===== src/rtl/alu_op_encoder.sv =====
// alu_op_encoder
// Sequential inverse of the ALU-control decoder. It accepts a requested 4-bit
// alu_op from the control FSM and issues the 3-bit control code {A,B,C} that
// the decoder maps back to that alu_op. The code is held stable for
// HOLD_CYCLES cycles and then offered downstream with a valid/ready
// handshake. Requests the decoder cannot produce are rejected and counted.
//
// Ports:
//   clk          rising-edge clock
//   resetn       asynchronous active-low reset
//   in_valid     upstream request valid
//   in_ready     block can accept a request (high only in IDLE)
//   in_alu_op    requested ALU operation
//   out_code     control code {A,B,C}, A = out_code[2]
//   out_valid    out_code has settled and may be consumed
//   out_ready    downstream has consumed out_code
//   illegal      one-cycle pulse after an unencodable request is accepted
//   illegal_cnt  saturating count of unencodable requests
module alu_op_encoder #(
   parameter int unsigned HOLD_CYCLES = 1,
   parameter int unsigned CNT_W       = 8
) (
   input  logic             clk,
   input  logic             resetn,
   input  logic             in_valid,
   output logic             in_ready,
   input  logic [3:0]       in_alu_op,
   output logic [2:0]       out_code,
   output logic             out_valid,
   input  logic             out_ready,
   output logic             illegal,
   output logic [CNT_W-1:0] illegal_cnt
);

   typedef enum logic [1:0] {
      ST_IDLE  = 2'd0,
      ST_HOLD  = 2'd1,
      ST_VALID = 2'd2
   } state_t;

   // Counter preload; for HOLD_CYCLES=0 the value is unused because the
   // FSM jumps straight to VALID.
   localparam logic [3:0]       HOLD_INIT = 4'(HOLD_CYCLES) - 4'd1;
   localparam logic             SKIP_HOLD = (HOLD_CYCLES == 0);
   localparam logic [CNT_W-1:0] CNT_MAX   = {CNT_W{1'b1}};
   localparam logic [CNT_W-1:0] CNT_ONE   = CNT_W'(1);

   state_t     state_r;
   logic [3:0] hold_cnt_r;
   logic [3:0] enc_s;       // {legal, code}
   logic       op_legal_s;
   logic [2:0] op_code_s;

   // Inverse of the decoder table: returns {legal, code}.
   function automatic logic [3:0] encode_op(input logic [3:0] op);
      logic [3:0] res;
      case (op)
         4'b0010: res = {1'b1, 3'b000};
         4'b0000: res = {1'b1, 3'b001};
         4'b1101: res = {1'b1, 3'b010};
         4'b1001: res = {1'b1, 3'b011};
         4'b0100: res = {1'b1, 3'b100};
         4'b0001: res = {1'b1, 3'b101};
         4'b0111: res = {1'b1, 3'b110};
         4'b1010: res = {1'b1, 3'b111};
         default: res = {1'b0, 3'b000};
      endcase
      return res;
   endfunction

   // Combinational encode of the requested op.
   always_comb begin
      enc_s      = encode_op(in_alu_op);
      op_legal_s = enc_s[3];
      op_code_s  = enc_s[2:0];
   end

   // in_ready depends only on state, so no path from in_valid/out_ready.
   assign in_ready = (state_r == ST_IDLE);

   // Control FSM with registered outputs.
   always_ff @(posedge clk or negedge resetn) begin
      if (!resetn) begin
         state_r     <= ST_IDLE;
         hold_cnt_r  <= 4'd0;
         out_code    <= 3'b000;
         out_valid   <= 1'b0;
         illegal     <= 1'b0;
         illegal_cnt <= {CNT_W{1'b0}};
      end else begin
         case (state_r)
            ST_IDLE: begin
               illegal <= 1'b0;
               if (in_valid) begin
                  if (op_legal_s) begin
                     out_code   <= op_code_s;
                     hold_cnt_r <= HOLD_INIT;
                     if (SKIP_HOLD) begin
                        state_r   <= ST_VALID;
                        out_valid <= 1'b1;
                     end else begin
                        state_r   <= ST_HOLD;
                     end
                  end else begin
                     // Rejected: code untouched, pulse and count.
                     illegal <= 1'b1;
                     if (illegal_cnt != CNT_MAX) begin
                        illegal_cnt <= illegal_cnt + CNT_ONE;
                     end
                  end
               end
            end
            ST_HOLD: begin
               illegal <= 1'b0;
               if (hold_cnt_r == 4'd0) begin
                  state_r   <= ST_VALID;
                  out_valid <= 1'b1;
               end else begin
                  hold_cnt_r <= hold_cnt_r - 4'd1;
               end
            end
            ST_VALID: begin
               illegal <= 1'b0;
               if (out_ready) begin
                  state_r   <= ST_IDLE;
                  out_valid <= 1'b0;
               end
            end
            default: begin
               state_r   <= ST_IDLE;
               out_valid <= 1'b0;
               illegal   <= 1'b0;
            end
         endcase
      end
   end

endmodule


===== config.mk =====
export PLATFORM = ihp-sg13g2
export DESIGN_NAME = alu_op_encoder
export DESIGN_NICKNAME = d
export VERILOG_FILES = /design/src/rtl/alu_op_encoder.sv
export SDC_FILE = /design/constraint.sdc
export NUM_CORES = 1
export LEC_CHECK = 0
export BUFFER_PORTS_ARGS = -buffer_cell sg13g2_buf_2
export CORE_MARGIN = 25
export CORE_UTILIZATION = 38
export DETAILED_ROUTE_END_ITERATION = 10
export PLACE_DENSITY_LB_ADDON = 0.08
export SKIP_CTS_REPAIR_TIMING = 1
export SYNTH_ARGS = -nofsm -noshare
export SYNTH_HDL_FRONTEND = slang
export SYNTH_SLANG_ARGS = --single-unit
export TNS_END_PERCENT = 10

===== constraint.sdc =====
create_clock -name clk -period 1.1 [get_ports clk]
set_input_delay 0.11 -clock clk [delete_from_list [all_inputs] [get_ports clk]]
set_output_delay 0.11 -clock clk [all_outputs]
set_load 0.1 [all_outputs]

==> impl_metrics.sql, run 1 <==
INSERT INTO impl_metrics (metric_group, metric, value, unit) VALUES
('run_status', 'status', 'complete, no violations', ''),
('sta', 'finalSetupTns', '0', 'ns'),
('sta', 'min_period_over_period', '94.54', '%'),
('sta', 'post-route-worst-setup-slack', '0.06003', 'ns'),
('grt', 'grt_start_max_net_pins', '9', ''),
('grt', 'globalRouteTotalUtil', '3.725', '%'),
('floorplan', 'io-pin-count', '22', ''),
('critical_path', 'cp_cell_sequence', 'or2_2, inv_8, nand2_2, buf_1, nor4_2, mux2_1', ''),
('layout', 'area.growth.synth_to_final', '19.11', '%'),
('yosys', 'postSynthCellCount', '122', ''),
('sta', 'timing_max_transition_violations_final', '0', ''),
('cts', 'tritoncts.num_buffers', '5', ''),
('yosys', 'ys_seq_elements', '19', ''),
('cts', 'cts_max_level', '2', ''),
('yosys', 'yosysUniqueCellTypes', '30', ''),
('routing', 'postRouteAntennaNets', '0', ''),
('place', 'dpl.hpwl', '2824', 'um'),
('layout', 'multi_input_comb_area', '927.2', 'um2'),
('routing', 'drt_first_pass_iters', '4', ''),
('critical_path', 'slowest_stage', 'sg13g2_mux2_1', ''),
('routing', 'avgViaCountPerCell', '5.951', ''),
('yosys', 'seq_area_frac_synth', '47.37', '%'),
('critical_path', 'worst-path-buf-inv', '2', ''),
('grt', 'antenna_found_initial', '0', ''),
('place', 'place.port_buffers', '21', ''),
('yosys', 'synth.net_count', '130', ''),
('critical_path', 'critical_path.max_fanout', '4', ''),
('routing', 'num_vias', '976', ''),
('grt', 'gr-total-overflow', '0', ''),
('sta', 'rsz_0062_raised_after_global_routing', 'yes', ''),
('pwr', 'power_density', '1219', 'mW/mm2'),
('critical_path', 'critPathArrivalTime', '1.11', 'ns'),
('layout', 'finalNetCount', '171', ''),
('sta', 'fmaxAchievable', '961.6', 'MHz'),
('critical_path', 'worst_r2r_startpoint', 'state_r[0]$_DFFE_PN0P_', ''),
('routing', 'detail_route.drc_violations', '0', ''),
('grt', 'first_global_vias', '1008', ''),
('critical_path', 'crit_path_end_kind', 'flip-flop', ''),
('cts', 'numClockSinks', '19', ''),
('yosys', 'synth.top_cell.area_share', '47.37', '%'),
('layout', 'final_layout_size_suffix_gt1_share', '24.39', '%'),
('critical_path', 'cp_peak_stage_delay', '0.19', 'ns'),
('critical_path', 'cp_top_family', 'simple AND/OR/NAND/NOR gates', ''),
('sta', 'max_fanout_violation_count', '0', ''),
('yosys', 'synth_area_leaders', 'sg13g2_dfrbpq_1, sg13g2_o21ai_1, sg13g2_mux2_1, sg13g2_nand3_1, sg13g2_nand2_1', ''),
('yosys', 'mappedNetlistArea', '0.001965', 'mm2'),
('sta', 'setup_violations', '0', ''),
('yosys', 'synth.avg_cell_area', '16.11', 'um2'),
('sta', 'transition_time_of_the_tightest_slew_check_pin', '0.2579', 'ns'),
('place', 'globalplace.congestion', '0.4783', ''),
('yosys', 'yosys_warnings', '1', ''),
('cts', 'clk_latency', '0.20', 'ns'),
('place', 'pre_cts_ws', '0.01403', 'ns'),
('floorplan', 'dieArea', '0.01486', 'mm2'),
('grt', 'grt_pass1_wl', '5954', 'um'),
('floorplan', 'die_height', '121.9', 'um'),
('routing', 'totalWireLength', '3663', 'um'),
('critical_path', 'criticalPathCategory', 'flip-flop to flip-flop', ''),
('cts', 'clk_path_buf_depth', '2', ''),
('place', 'placedCellCount', '156', ''),
('cts', 'clkSlewWorstSetupHoldPaths', '0.04', 'ns'),
('pwr', 'ir_drop', '0.007805', 'V'),
('sta', 'relSlewSlack', '89.71', '%'),
('routing', 'routed_wire_length_per_instance', '22.34', 'um'),
('floorplan', 'n_tap_cell', '0', ''),
('layout', 'ant_diodes', '0', ''),
('floorplan', 'core_area', '0.004834', 'mm2'),
('sta', 'final-hold-violation-count', '0', ''),
('floorplan', 'initial_core_util', '40.65', '%'),
('yosys', 'synth.largest_area_cell', 'sg13g2_dfrbpq_1', ''),
('sta', 'fin_skew', '0.01080', 'ns');
==> layer usage <==
metal   up-vias  routed length (um)  GRT usage [%]
Metal5        -                   0              0
Metal4        0                  42              0
Metal3       14                1744          6.301
Metal2      432                1877          8.891
Metal1      530                   -              -
==> per-stage QoR <==
stage	utilization (%)	power [mW]
2_1_floorplan	-	2.238
3_3_place_gp	46.17	2.499
3_5_place_dp	46.17	2.507
4_1_cts	48.09	2.874
5_1_grt	48.42	3.006
6_report	48.42	2.853
==> cell usage after synthesis <==
cell,n
sg13g2_and3_1,1
sg13g2_nor2_1,8
sg13g2_xor2_1,1
sg13g2_nand2_2,1
sg13g2_dfrbpq_1,19
sg13g2_a21oi_1,6
sg13g2_buf_8,2
sg13g2_xnor2_1,1
sg13g2_nand2b_1,8
sg13g2_nand3_1,10
sg13g2_a21o_1,1
sg13g2_inv_4,1
sg13g2_nand3b_1,1
sg13g2_nand4_1,6
sg13g2_inv_1,7
sg13g2_nor3_1,2
sg13g2_nor3_2,1
sg13g2_nand2_1,10
sg13g2_o21ai_1,13
sg13g2_or2_1,4
sg13g2_mux2_1,5
sg13g2_a221oi_1,3
sg13g2_and2_1,3
sg13g2_or2_2,1
sg13g2_a22oi_1,1
sg13g2_nor2b_1,1
sg13g2_buf_4,1
sg13g2_nor4_1,2
sg13g2_buf_1,1
sg13g2_nor4_2,1
==> cell families after synthesis <==
group / count (synthesis) / share of synthesized area (%)
multiplexers: 5 / 4.617
AND/OR/NAND/NOR: 60 / 28.35
flip-flops: 19 / 47.37
XOR/XNOR: 2 / 1.477
buffers and inverters: 12 / 6.002
AO/OA/AOI/OAI: 24 / 12.19
==> cell type report <==
type / count / area share [%]
sequential: 19 / 40.39
multi-input combinational: 91 / 39.61
timing repair buffer: 38 / 13.64
clock buffer: 7 / 3.721
inverter: 8 / 2.403
clock inverter: 1 / 0.2326
==> sequential cells by signal (all words and copies together) (netlist names) <==
name / count
state_r: 2
out_valid: 1
out_code: 3
illegal: 1
hold_cnt_r: 4
illegal_cnt: 8
==> worst paths after layout <==
check                                             end  slack, ns  cells past startpoint
setup / recovery           illegal_cnt[6]$_DFFE_PN0P_       0.06                      6
hold / removal              hold_cnt_r[0]$_DFFE_PN0P_       0.12                      1
setup reg to reg           illegal_cnt[6]$_DFFE_PN0P_       0.06                      6
hold reg to reg             hold_cnt_r[3]$_DFFE_PN0P_       0.30                      2
max in group asynchronous      state_r[0]$_DFFE_PN0P_       0.65                      2
min in group clk                out_valid$_DFFE_PN0P_       0.12                      4
==> placed cells by master (no fill, tap or decap) <==
cell / Yosys / layout
sg13g2_buf_2: 0 / 20
sg13g2_buf_1: 1 / 19
sg13g2_o21ai_1: 13 / 13
sg13g2_dfrbpq_1: 19 / 11
sg13g2_nand2_1: 10 / 10
sg13g2_nand3_1: 10 / 10
sg13g2_inv_1: 7 / 8
sg13g2_nand2b_1: 8 / 8
sg13g2_nor2_1: 8 / 8
sg13g2_dfrbpq_2: 0 / 8
sg13g2_a21oi_1: 6 / 6
sg13g2_nand4_1: 6 / 6
sg13g2_buf_4: 1 / 6
sg13g2_mux2_1: 5 / 5
sg13g2_or2_1: 4 / 4
sg13g2_and2_1: 3 / 3
sg13g2_a221oi_1: 3 / 3
sg13g2_nor4_2: 1 / 2
sg13g2_nor3_1: 2 / 2
sg13g2_or2_2: 1 / 1
sg13g2_inv_8: 0 / 1
sg13g2_nand2_2: 1 / 1
sg13g2_nand3b_1: 1 / 1
sg13g2_and3_1: 1 / 1
sg13g2_nor3_2: 1 / 1
sg13g2_nor2b_1: 1 / 1
sg13g2_nor4_1: 2 / 1
sg13g2_a22oi_1: 1 / 1
sg13g2_a21o_1: 1 / 1
sg13g2_xor2_1: 1 / 1
sg13g2_xnor2_1: 1 / 1
==> power by group <==
part / internal [mW] / total (mW) / switching (mW)
Sequential: 1.22 / 1.33 / 0.116
Clock: 0.190 / 0.358 / 0.168
Combinational: 0.298 / 1.16 / 0.866
Note: power is estimated with default switching activity, not from simulation.
==> inputs of run 2 (changes only) <==
==> constraint.sdc (replaced) <==
create_clock -name clk -period 1.1 [get_ports clk]
set_input_delay 0.22 -clock clk [delete_from_list [all_inputs] [get_ports clk]]
set_output_delay 0.22 -clock clk [all_outputs]
set_load 0.1 [all_outputs]
==> impl_metrics.sql, run 2 (synthesized netlist as in run 1, its figures left out) <==
INSERT INTO impl_metrics (metric_group, metric, value, unit) VALUES
('critical_path', 'slowest_stage', 'sg13g2_dfrbpq_1', ''),
('cts', 'clk_latency', '0.19', 'ns'),
('critical_path', 'crit_path_end_kind', 'flip-flop', ''),
('place', 'dpl.hpwl', '2898', 'um'),
('cts', 'tritoncts', 'done', ''),
('pwr', 'power.static_leakage', '158.6', 'nW'),
('layout', 'layout.cells.most_common', 'sg13g2_buf_1', ''),
('critical_path', 'worst_r2r_startpoint', 'state_r[0]$_DFFE_PN0P_', ''),
('floorplan', 'die_height', '121.9', 'um'),
('critical_path', 'criticalPathCategory', 'flip-flop to flip-flop', ''),
('floorplan', 'core_area', '0.004834', 'mm2'),
('grt', 'antenna_found_initial', '0', ''),
('floorplan', 'io-pin-count', '22', ''),
('layout', 'number_of_flip_flops_in_the_largest_register', '8', ''),
('grt', 'first_global_vias', '1039', ''),
('critical_path', 'cp_cell_sequence', 'or2_2, inv_8, nand2_2, buf_1, nor4_2, mux2_1', ''),
('critical_path', 'reg2reg_depth', '6', ''),
('sta', 'whs', '0.2226', 'ns'),
('cts', 'cts_max_level', '2', ''),
('layout', 'ant_diodes', '0', ''),
('sta', 'transition_time_of_the_tightest_slew_check_pin', '0.2173', 'ns'),
('floorplan', 'n_tap_cell', '0', ''),
('cts', 'clkSlewWorstSetupHoldPaths', '0.04', 'ns'),
('worst_hold_path', 'min-delay-path-class', 'input pin to flip-flop', ''),
('floorplan', 'initial_core_util', '40.65', '%'),
('sta', 'timing_max_transition_violations_final', '0', ''),
('worst_hold_path', 'hold_end', 'out_valid$_DFFE_PN0P_', ''),
('floorplan', 'floorplan_row_count', '18', ''),
('layout', 'finalNetCount', '179', ''),
('critical_path', 'crit-reg2reg-capture', 'illegal_cnt[5]$_DFFE_PN0P_', ''),
('sta', 'max_fanout_violation_count', '0', ''),
('place', 'place.port_buffers', '21', ''),
('grt', 'globalRouteTotalUtil', '3.900', '%'),
('routing', 'avgViaCountPerCell', '5.703', ''),
('cts', 'cts_root_buffer', 'sg13g2_buf_4', ''),
('routing', 'detail_route.drc_violations', '0', ''),
('worst_hold_path', 'timing.hold.worst_path_depth', '4', ''),
('pwr', 'ir_drop', '0.005674', 'V'),
('layout', 'layout_top_registers', 'illegal_cnt: 8 flops, hold_cnt_r: 4 flops, out_code: 3 flops', ''),
('job', 'maxCapViolations', '0', ''),
('cts', 'tritoncts.num_buffers', '5', ''),
('grt', 'gr-total-overflow', '0', ''),
('sta', 'rsz_0062_raised_after_global_routing', 'yes', ''),
('sta', 'fmaxAchievable', '960.2', 'MHz'),
('critical_path', 'timing.critical_path.from_type', 'flip-flop', ''),
('critical_path', 'critical_path.max_fanout', '7', ''),
('sta', 'finalSetupTns', '0', 'ns'),
('layout', 'multi_input_comb_area', '927.2', 'um2'),
('sta', 'relSlewSlack', '91.33', '%'),
('layout', 'final_layout_size_suffix_gt1_share', '22.09', '%'),
('worst_hold_path', 'startpoint_of_the_lowest_slack_hold_path', 'out_ready', ''),
('grt', 'grt_pass1_wl', '6343', 'um'),
('routing', 'postRouteAntennaNets', '0', ''),
('run_status', 'status', 'complete, no violations', ''),
('routing', 'routed_wire_length_per_instance', '21.48', 'um'),
('cts', 'clk_path_buf_depth', '2', ''),
('layout', 'final_cell_mix', 'sg13g2_buf_1, sg13g2_buf_2, sg13g2_dfrbpq_1', ''),
('critical_path', 'cp_peak_stage_delay', '0.18', 'ns'),
('pwr', 'power_density', '1199', 'mW/mm2'),
('layout', 'area.growth.synth_to_final', '21.61', '%'),
('routing', 'drt_first_iter_violations', '55', ''),
('floorplan', 'dieArea', '0.01486', 'mm2'),
('sta', 'fin_skew', '0.009899', 'ns'),
('routing', 'totalWireLength', '3694', 'um'),
('place', 'globalplace.congestion', '0.4791', ''),
('grt', 'grt_start_max_net_pins', '9', ''),
('cts', 'numClockSinks', '19', ''),
('sta', 'setup_violations', '0', ''),
('layout', 'registers.top_by_ff_count', 'illegal_cnt', ''),
('routing', 'drt_first_pass_iters', '4', ''),
('layout', 'register_area', '938.0', 'um2'),
('layout', 'fillerInstances', '317', ''),
('floorplan', 'die_width', '121.9', 'um'),
('critical_path', 'required', '1.17', 'ns'),
('sta', 'min_period_over_period', '94.68', '%'),
('critical_path', 'critPathArrivalTime', '1.11', 'ns'),
('sta', 'final-hold-violation-count', '0', ''),
('sta', 'finalCriticalPeriod', '1.041', 'ns'),
('routing', 'num_vias', '981', ''),
('critical_path', 'ff2ff_setup_slack', '0.06', 'ns');
[run 2: cell count changes in the layout (fill, tap and decap cells not counted), sizes merged]
cell / previous run / this run
buf: 45 / 53
[run 2: layout make-up]
cell class	count	area share, %
inverter	8	2.354
multi-input combinational	91	38.80
clock inverter	1	0.2278
sequential	19	39.26
clock buffer	7	3.645
timing repair buffer	46	15.72
[run 2: worst max path at each step]
| stage | from | end | slack, ns | cells after the start |
|---|---|---|---|---|
| 2_1_floorplan | in_alu_op[3] | illegal_cnt[6]$_DFFE_PN0P_ | -0.05 | 7 |
| 3_3_place_gp | in_alu_op[3] | illegal_cnt[6]$_DFFE_PN0P_ | -0.05 | 6 |
| 3_5_place_dp | in_alu_op[3] | illegal_cnt[1]$_DFFE_PN0P_ | -0.06 | 7 |
| 4_1_cts | state_r[0]$_DFFE_PN0P_ | illegal_cnt[3]$_DFFE_PN0P_ | 0.003 | 6 |
| 5_1_grt | state_r[0]$_DFFE_PN0P_ | illegal_cnt[5]$_DFFE_PN0P_ | -0.01 | 6 |
| 6_report | state_r[0]$_DFFE_PN0P_ | illegal_cnt[5]$_DFFE_PN0P_ | 0.06 | 6 |
[run 2: worst max-delay path: cells and delay by family, from the launching register on]
family / cells / cell delay [ns]
flops: 1 / 0.18
mux: 1 / 0.18
buf+inv: 2 / 0.14
simple gates: 3 / 0.41
[run 2: routing by layer]
metal / global-route usage [%] / up-vias / wire length (um)
Metal1: - / 547 / -
Metal2: 9.538 / 417 / 1911
Metal3: 6.425 / 17 / 1717
Metal4: 0 / 0 / 65
Metal5: 0 / - / 0
[run 2: through the flow]
stage | std cells | util, % | setup slack (ns) | cell area [um2] | total power [mW]
floorplan | 122 | - | -0.05438 | 1990 | 2.238
global placement | 159 | 46.77 | -0.04900 | 2261 | 2.497
detailed placement | 159 | 46.77 | -0.06087 | 2261 | 2.508
CTS | 167 | 48.69 | 0.003466 | 2353 | 2.868
global route | 172 | 49.44 | -0.01405 | 2390 | 3.023
finish | 172 | 49.44 | 0.05853 | 2390 | 2.866
[run 2: report_power, final]
group | switching (mW) | internal [mW] | total [mW]
Combinational | 0.873 | 0.302 | 1.17
Sequential | 0.121 | 1.21 | 1.33
Clock | 0.167 | 0.190 | 0.358
==> inputs of run 3 (changes only) <==
--- a/config.mk
+++ b/config.mk
@@ -8,6 +8,7 @@
 export BUFFER_PORTS_ARGS = -buffer_cell sg13g2_buf_2
 export CORE_MARGIN = 25
 export CORE_UTILIZATION = 38
+export CTS_BUF_LIST = sg13g2_buf_4 sg13g2_buf_8
 export DETAILED_ROUTE_END_ITERATION = 10
 export PLACE_DENSITY_LB_ADDON = 0.08
 export SKIP_CTS_REPAIR_TIMING = 1
==> impl_metrics.sql, run 3 (synthesized netlist as in run 1, its figures left out) <==
INSERT INTO impl_metrics (metric_group, metric, value, unit) VALUES
('layout', 'registers.top_by_ff_count', 'illegal_cnt', ''),
('sta', 'min_period_over_period', '94.71', '%'),
('layout', 'number_of_flip_flops_in_the_largest_register', '8', ''),
('sta', 'final-hold-violation-count', '0', ''),
('sta', 'finalCriticalPeriod', '1.042', 'ns'),
('sta', 'max_fanout_violation_count', '0', ''),
('cts', 'clk_path_buf_depth', '2', ''),
('critical_path', 'crit_path_end_kind', 'flip-flop', ''),
('place', 'placed_cell_area', '0.002261', 'mm2'),
('critical_path', 'critPathArrivalTime', '1.11', 'ns'),
('grt', 'gr-total-overflow', '0', ''),
('critical_path', 'cp_cell_sequence', 'or2_2, inv_8, nand2_2, buf_1, nor4_2, mux2_1', ''),
('layout', 'finalNonFillerCells', '172', ''),
('cts', 'numClockSinks', '19', ''),
('cts', 'clkSlewWorstSetupHoldPaths', '0.04', 'ns'),
('run_status', 'status', 'complete, no violations', ''),
('pwr', 'power_density', '1196', 'mW/mm2'),
('critical_path', 'cp_peak_stage_delay', '0.18', 'ns'),
('cts', 'cts_max_level', '2', ''),
('critical_path', 'critical_path.max_fanout', '7', ''),
('floorplan', 'floorplan_row_count', '18', ''),
('layout', 'final_cell_mix', 'sg13g2_buf_2, sg13g2_buf_1, sg13g2_dfrbpq_1', ''),
('routing', 'detail_route.drc_violations', '0', ''),
('floorplan', 'die_height', '121.9', 'um'),
('sta', 'post-route-worst-setup-slack', '0.05823', 'ns'),
('critical_path', 'timing.critical_path.from_type', 'flip-flop', ''),
('layout', 'area.growth.synth_to_final', '21.42', '%'),
('layout', 'layout_top_registers', 'illegal_cnt: 8 flops, hold_cnt_r: 4 flops, out_code: 3 flops', ''),
('sta', 'setup_violations', '0', ''),
('sta', 'fmaxAchievable', '959.9', 'MHz'),
('place', 'placedCellCount', '159', ''),
('worst_hold_path', 'min-delay-path-class', 'input pin to flip-flop', ''),
('job', 'maxCapViolations', '0', ''),
('critical_path', 'criticalPathCategory', 'flip-flop to flip-flop', ''),
('routing', 'avgViaCountPerCell', '5.703', ''),
('layout', 'final_cell_area', '0.002386', 'mm2'),
('grt', 'grt_start_max_net_pins', '9', ''),
('grt', 'globalRouteTotalUtil', '3.900', '%'),
('sta', 'rsz_0062_raised_after_global_routing', 'yes', ''),
('layout', 'final_layout_size_suffix_gt1_share', '22.09', '%'),
('routing', 'postRouteAntennaNets', '0', ''),
('grt', 'first_global_vias', '1039', ''),
('sta', 'timing_max_transition_violations_final', '0', ''),
('pwr', 'design_power_total', '2.852', 'mW'),
('place', 'dpl.hpwl', '2898', 'um'),
('routing', 'drt_first_pass_iters', '4', ''),
('routing', 'num_vias', '981', ''),
('sta', 'fin_skew', '0.01060', 'ns'),
('critical_path', 'required', '1.17', 'ns'),
('routing', 'drt_first_iter_violations', '55', ''),
('cts', 'tritoncts', 'done', ''),
('cts', 'tritoncts.num_buffers', '5', ''),
('pwr', 'ir_drop', '0.005462', 'V'),
('routing', 'totalWireLength', '3693', 'um'),
('routing', 'routed_wire_length_per_instance', '21.47', 'um'),
('layout', 'ant_diodes', '0', ''),
('sta', 'transition_time_of_the_tightest_slew_check_pin', '0.2173', 'ns'),
('layout', 'finalNetCount', '179', ''),
('cts', 'clk_latency', '0.19', 'ns'),
('floorplan', 'core_area', '0.004834', 'mm2'),
('floorplan', 'n_tap_cell', '0', ''),
('sta', 'relSlewSlack', '91.33', '%'),
('critical_path', 'slowest_stage', 'sg13g2_dfrbpq_1', ''),
('critical_path', 'reg2reg_depth', '6', ''),
('floorplan', 'io-pin-count', '22', ''),
('place', 'globalplace.congestion', '0.4791', ''),
('floorplan', 'dieArea', '0.01486', 'mm2'),
('place', 'place.port_buffers', '21', ''),
('worst_hold_path', 'timing.hold.worst_path_depth', '4', ''),
('floorplan', 'initial_core_util', '40.65', '%'),
('pwr', 'power.static_leakage', '159.3', 'nW'),
('grt', 'grt_pass1_wl', '6343', 'um'),
('cts', 'cts_root_buffer', 'sg13g2_buf_4', ''),
('place', 'pre_cts_ws', '-0.06087', 'ns'),
('grt', 'antenna_found_initial', '0', ''),
('sta', 'finalSetupTns', '0', 'ns'),
('floorplan', 'die_width', '121.9', 'um');
-- run 3: per-stage QoR --
step | hold WS, ns | util, %
finish | 0.2226 | 49.36
detailed placement | 0.2808 | 46.77
CTS | 0.2165 | 48.61
global placement | 0.2816 | 46.77
global route | 0.2339 | 49.36
floorplan | 0.2599 | -
-- run 3: per-layer routing --
layer / part of all wire, % / GRT usage [%] / wire [um] / vias to the layer above
Metal1: - / - / - / 547
Metal3: 47 / 6.425 / 1721 / 17
Metal4: 1.8 / 0 / 65 / 0
Metal5: 0 / 0 / 0 / -
Metal2: 52 / 9.538 / 1906 / 417
-- run 3: where the power goes --
group / total, mW / switching [mW] / internal (mW)
sequential: 1.33 / 0.121 / 1.21
combinational: 1.17 / 0.873 / 0.302
clock: 0.344 / 0.169 / 0.175
-- run 3: cell type report --
| type | count | area [um2] |
|---|---|---|
| clock buffers | 5 | 72.58 |
| fillers | 315 | 2448 |
| flip-flops and latches | 19 | 938.0 |
| inverters | 8 | 56.25 |
| clock inverters | 3 | 16.33 |
| multi-input cells | 91 | 927.2 |
| repair buffers | 46 | 375.6 |
-- run 3: path summary, 6_finish.rpt --
| check | slack [ns] | to | from |
|---|---|---|---|
| worst min register to register | 0.29 | hold_cnt_r[3]$_DFFE_PN0P_ | hold_cnt_r[3]$_DFFE_PN0P_ |
| min in group asynchronous | 0.24 | hold_cnt_r[0]$_DFFE_PN0P_ | resetn |
| worst min-delay path | 0.22 | out_valid$_DFFE_PN0P_ | out_ready |
| max in group asynchronous | 0.66 | out_code[1]$_DFFE_PN0P_ | resetn |
| worst max register to register | 0.06 | illegal_cnt[5]$_DFFE_PN0P_ | state_r[0]$_DFFE_PN0P_ |
| worst max-delay path | 0.06 | illegal_cnt[5]$_DFFE_PN0P_ | state_r[0]$_DFFE_PN0P_ |
-- run 3: worst max-delay path: cells and delay by family, from the launching register on --
kind	cells	cell delay, ns
and+or+nand+nor	3	0.41
DFF	1	0.18
buffers and inverters	2	0.14
muxes	1	0.18
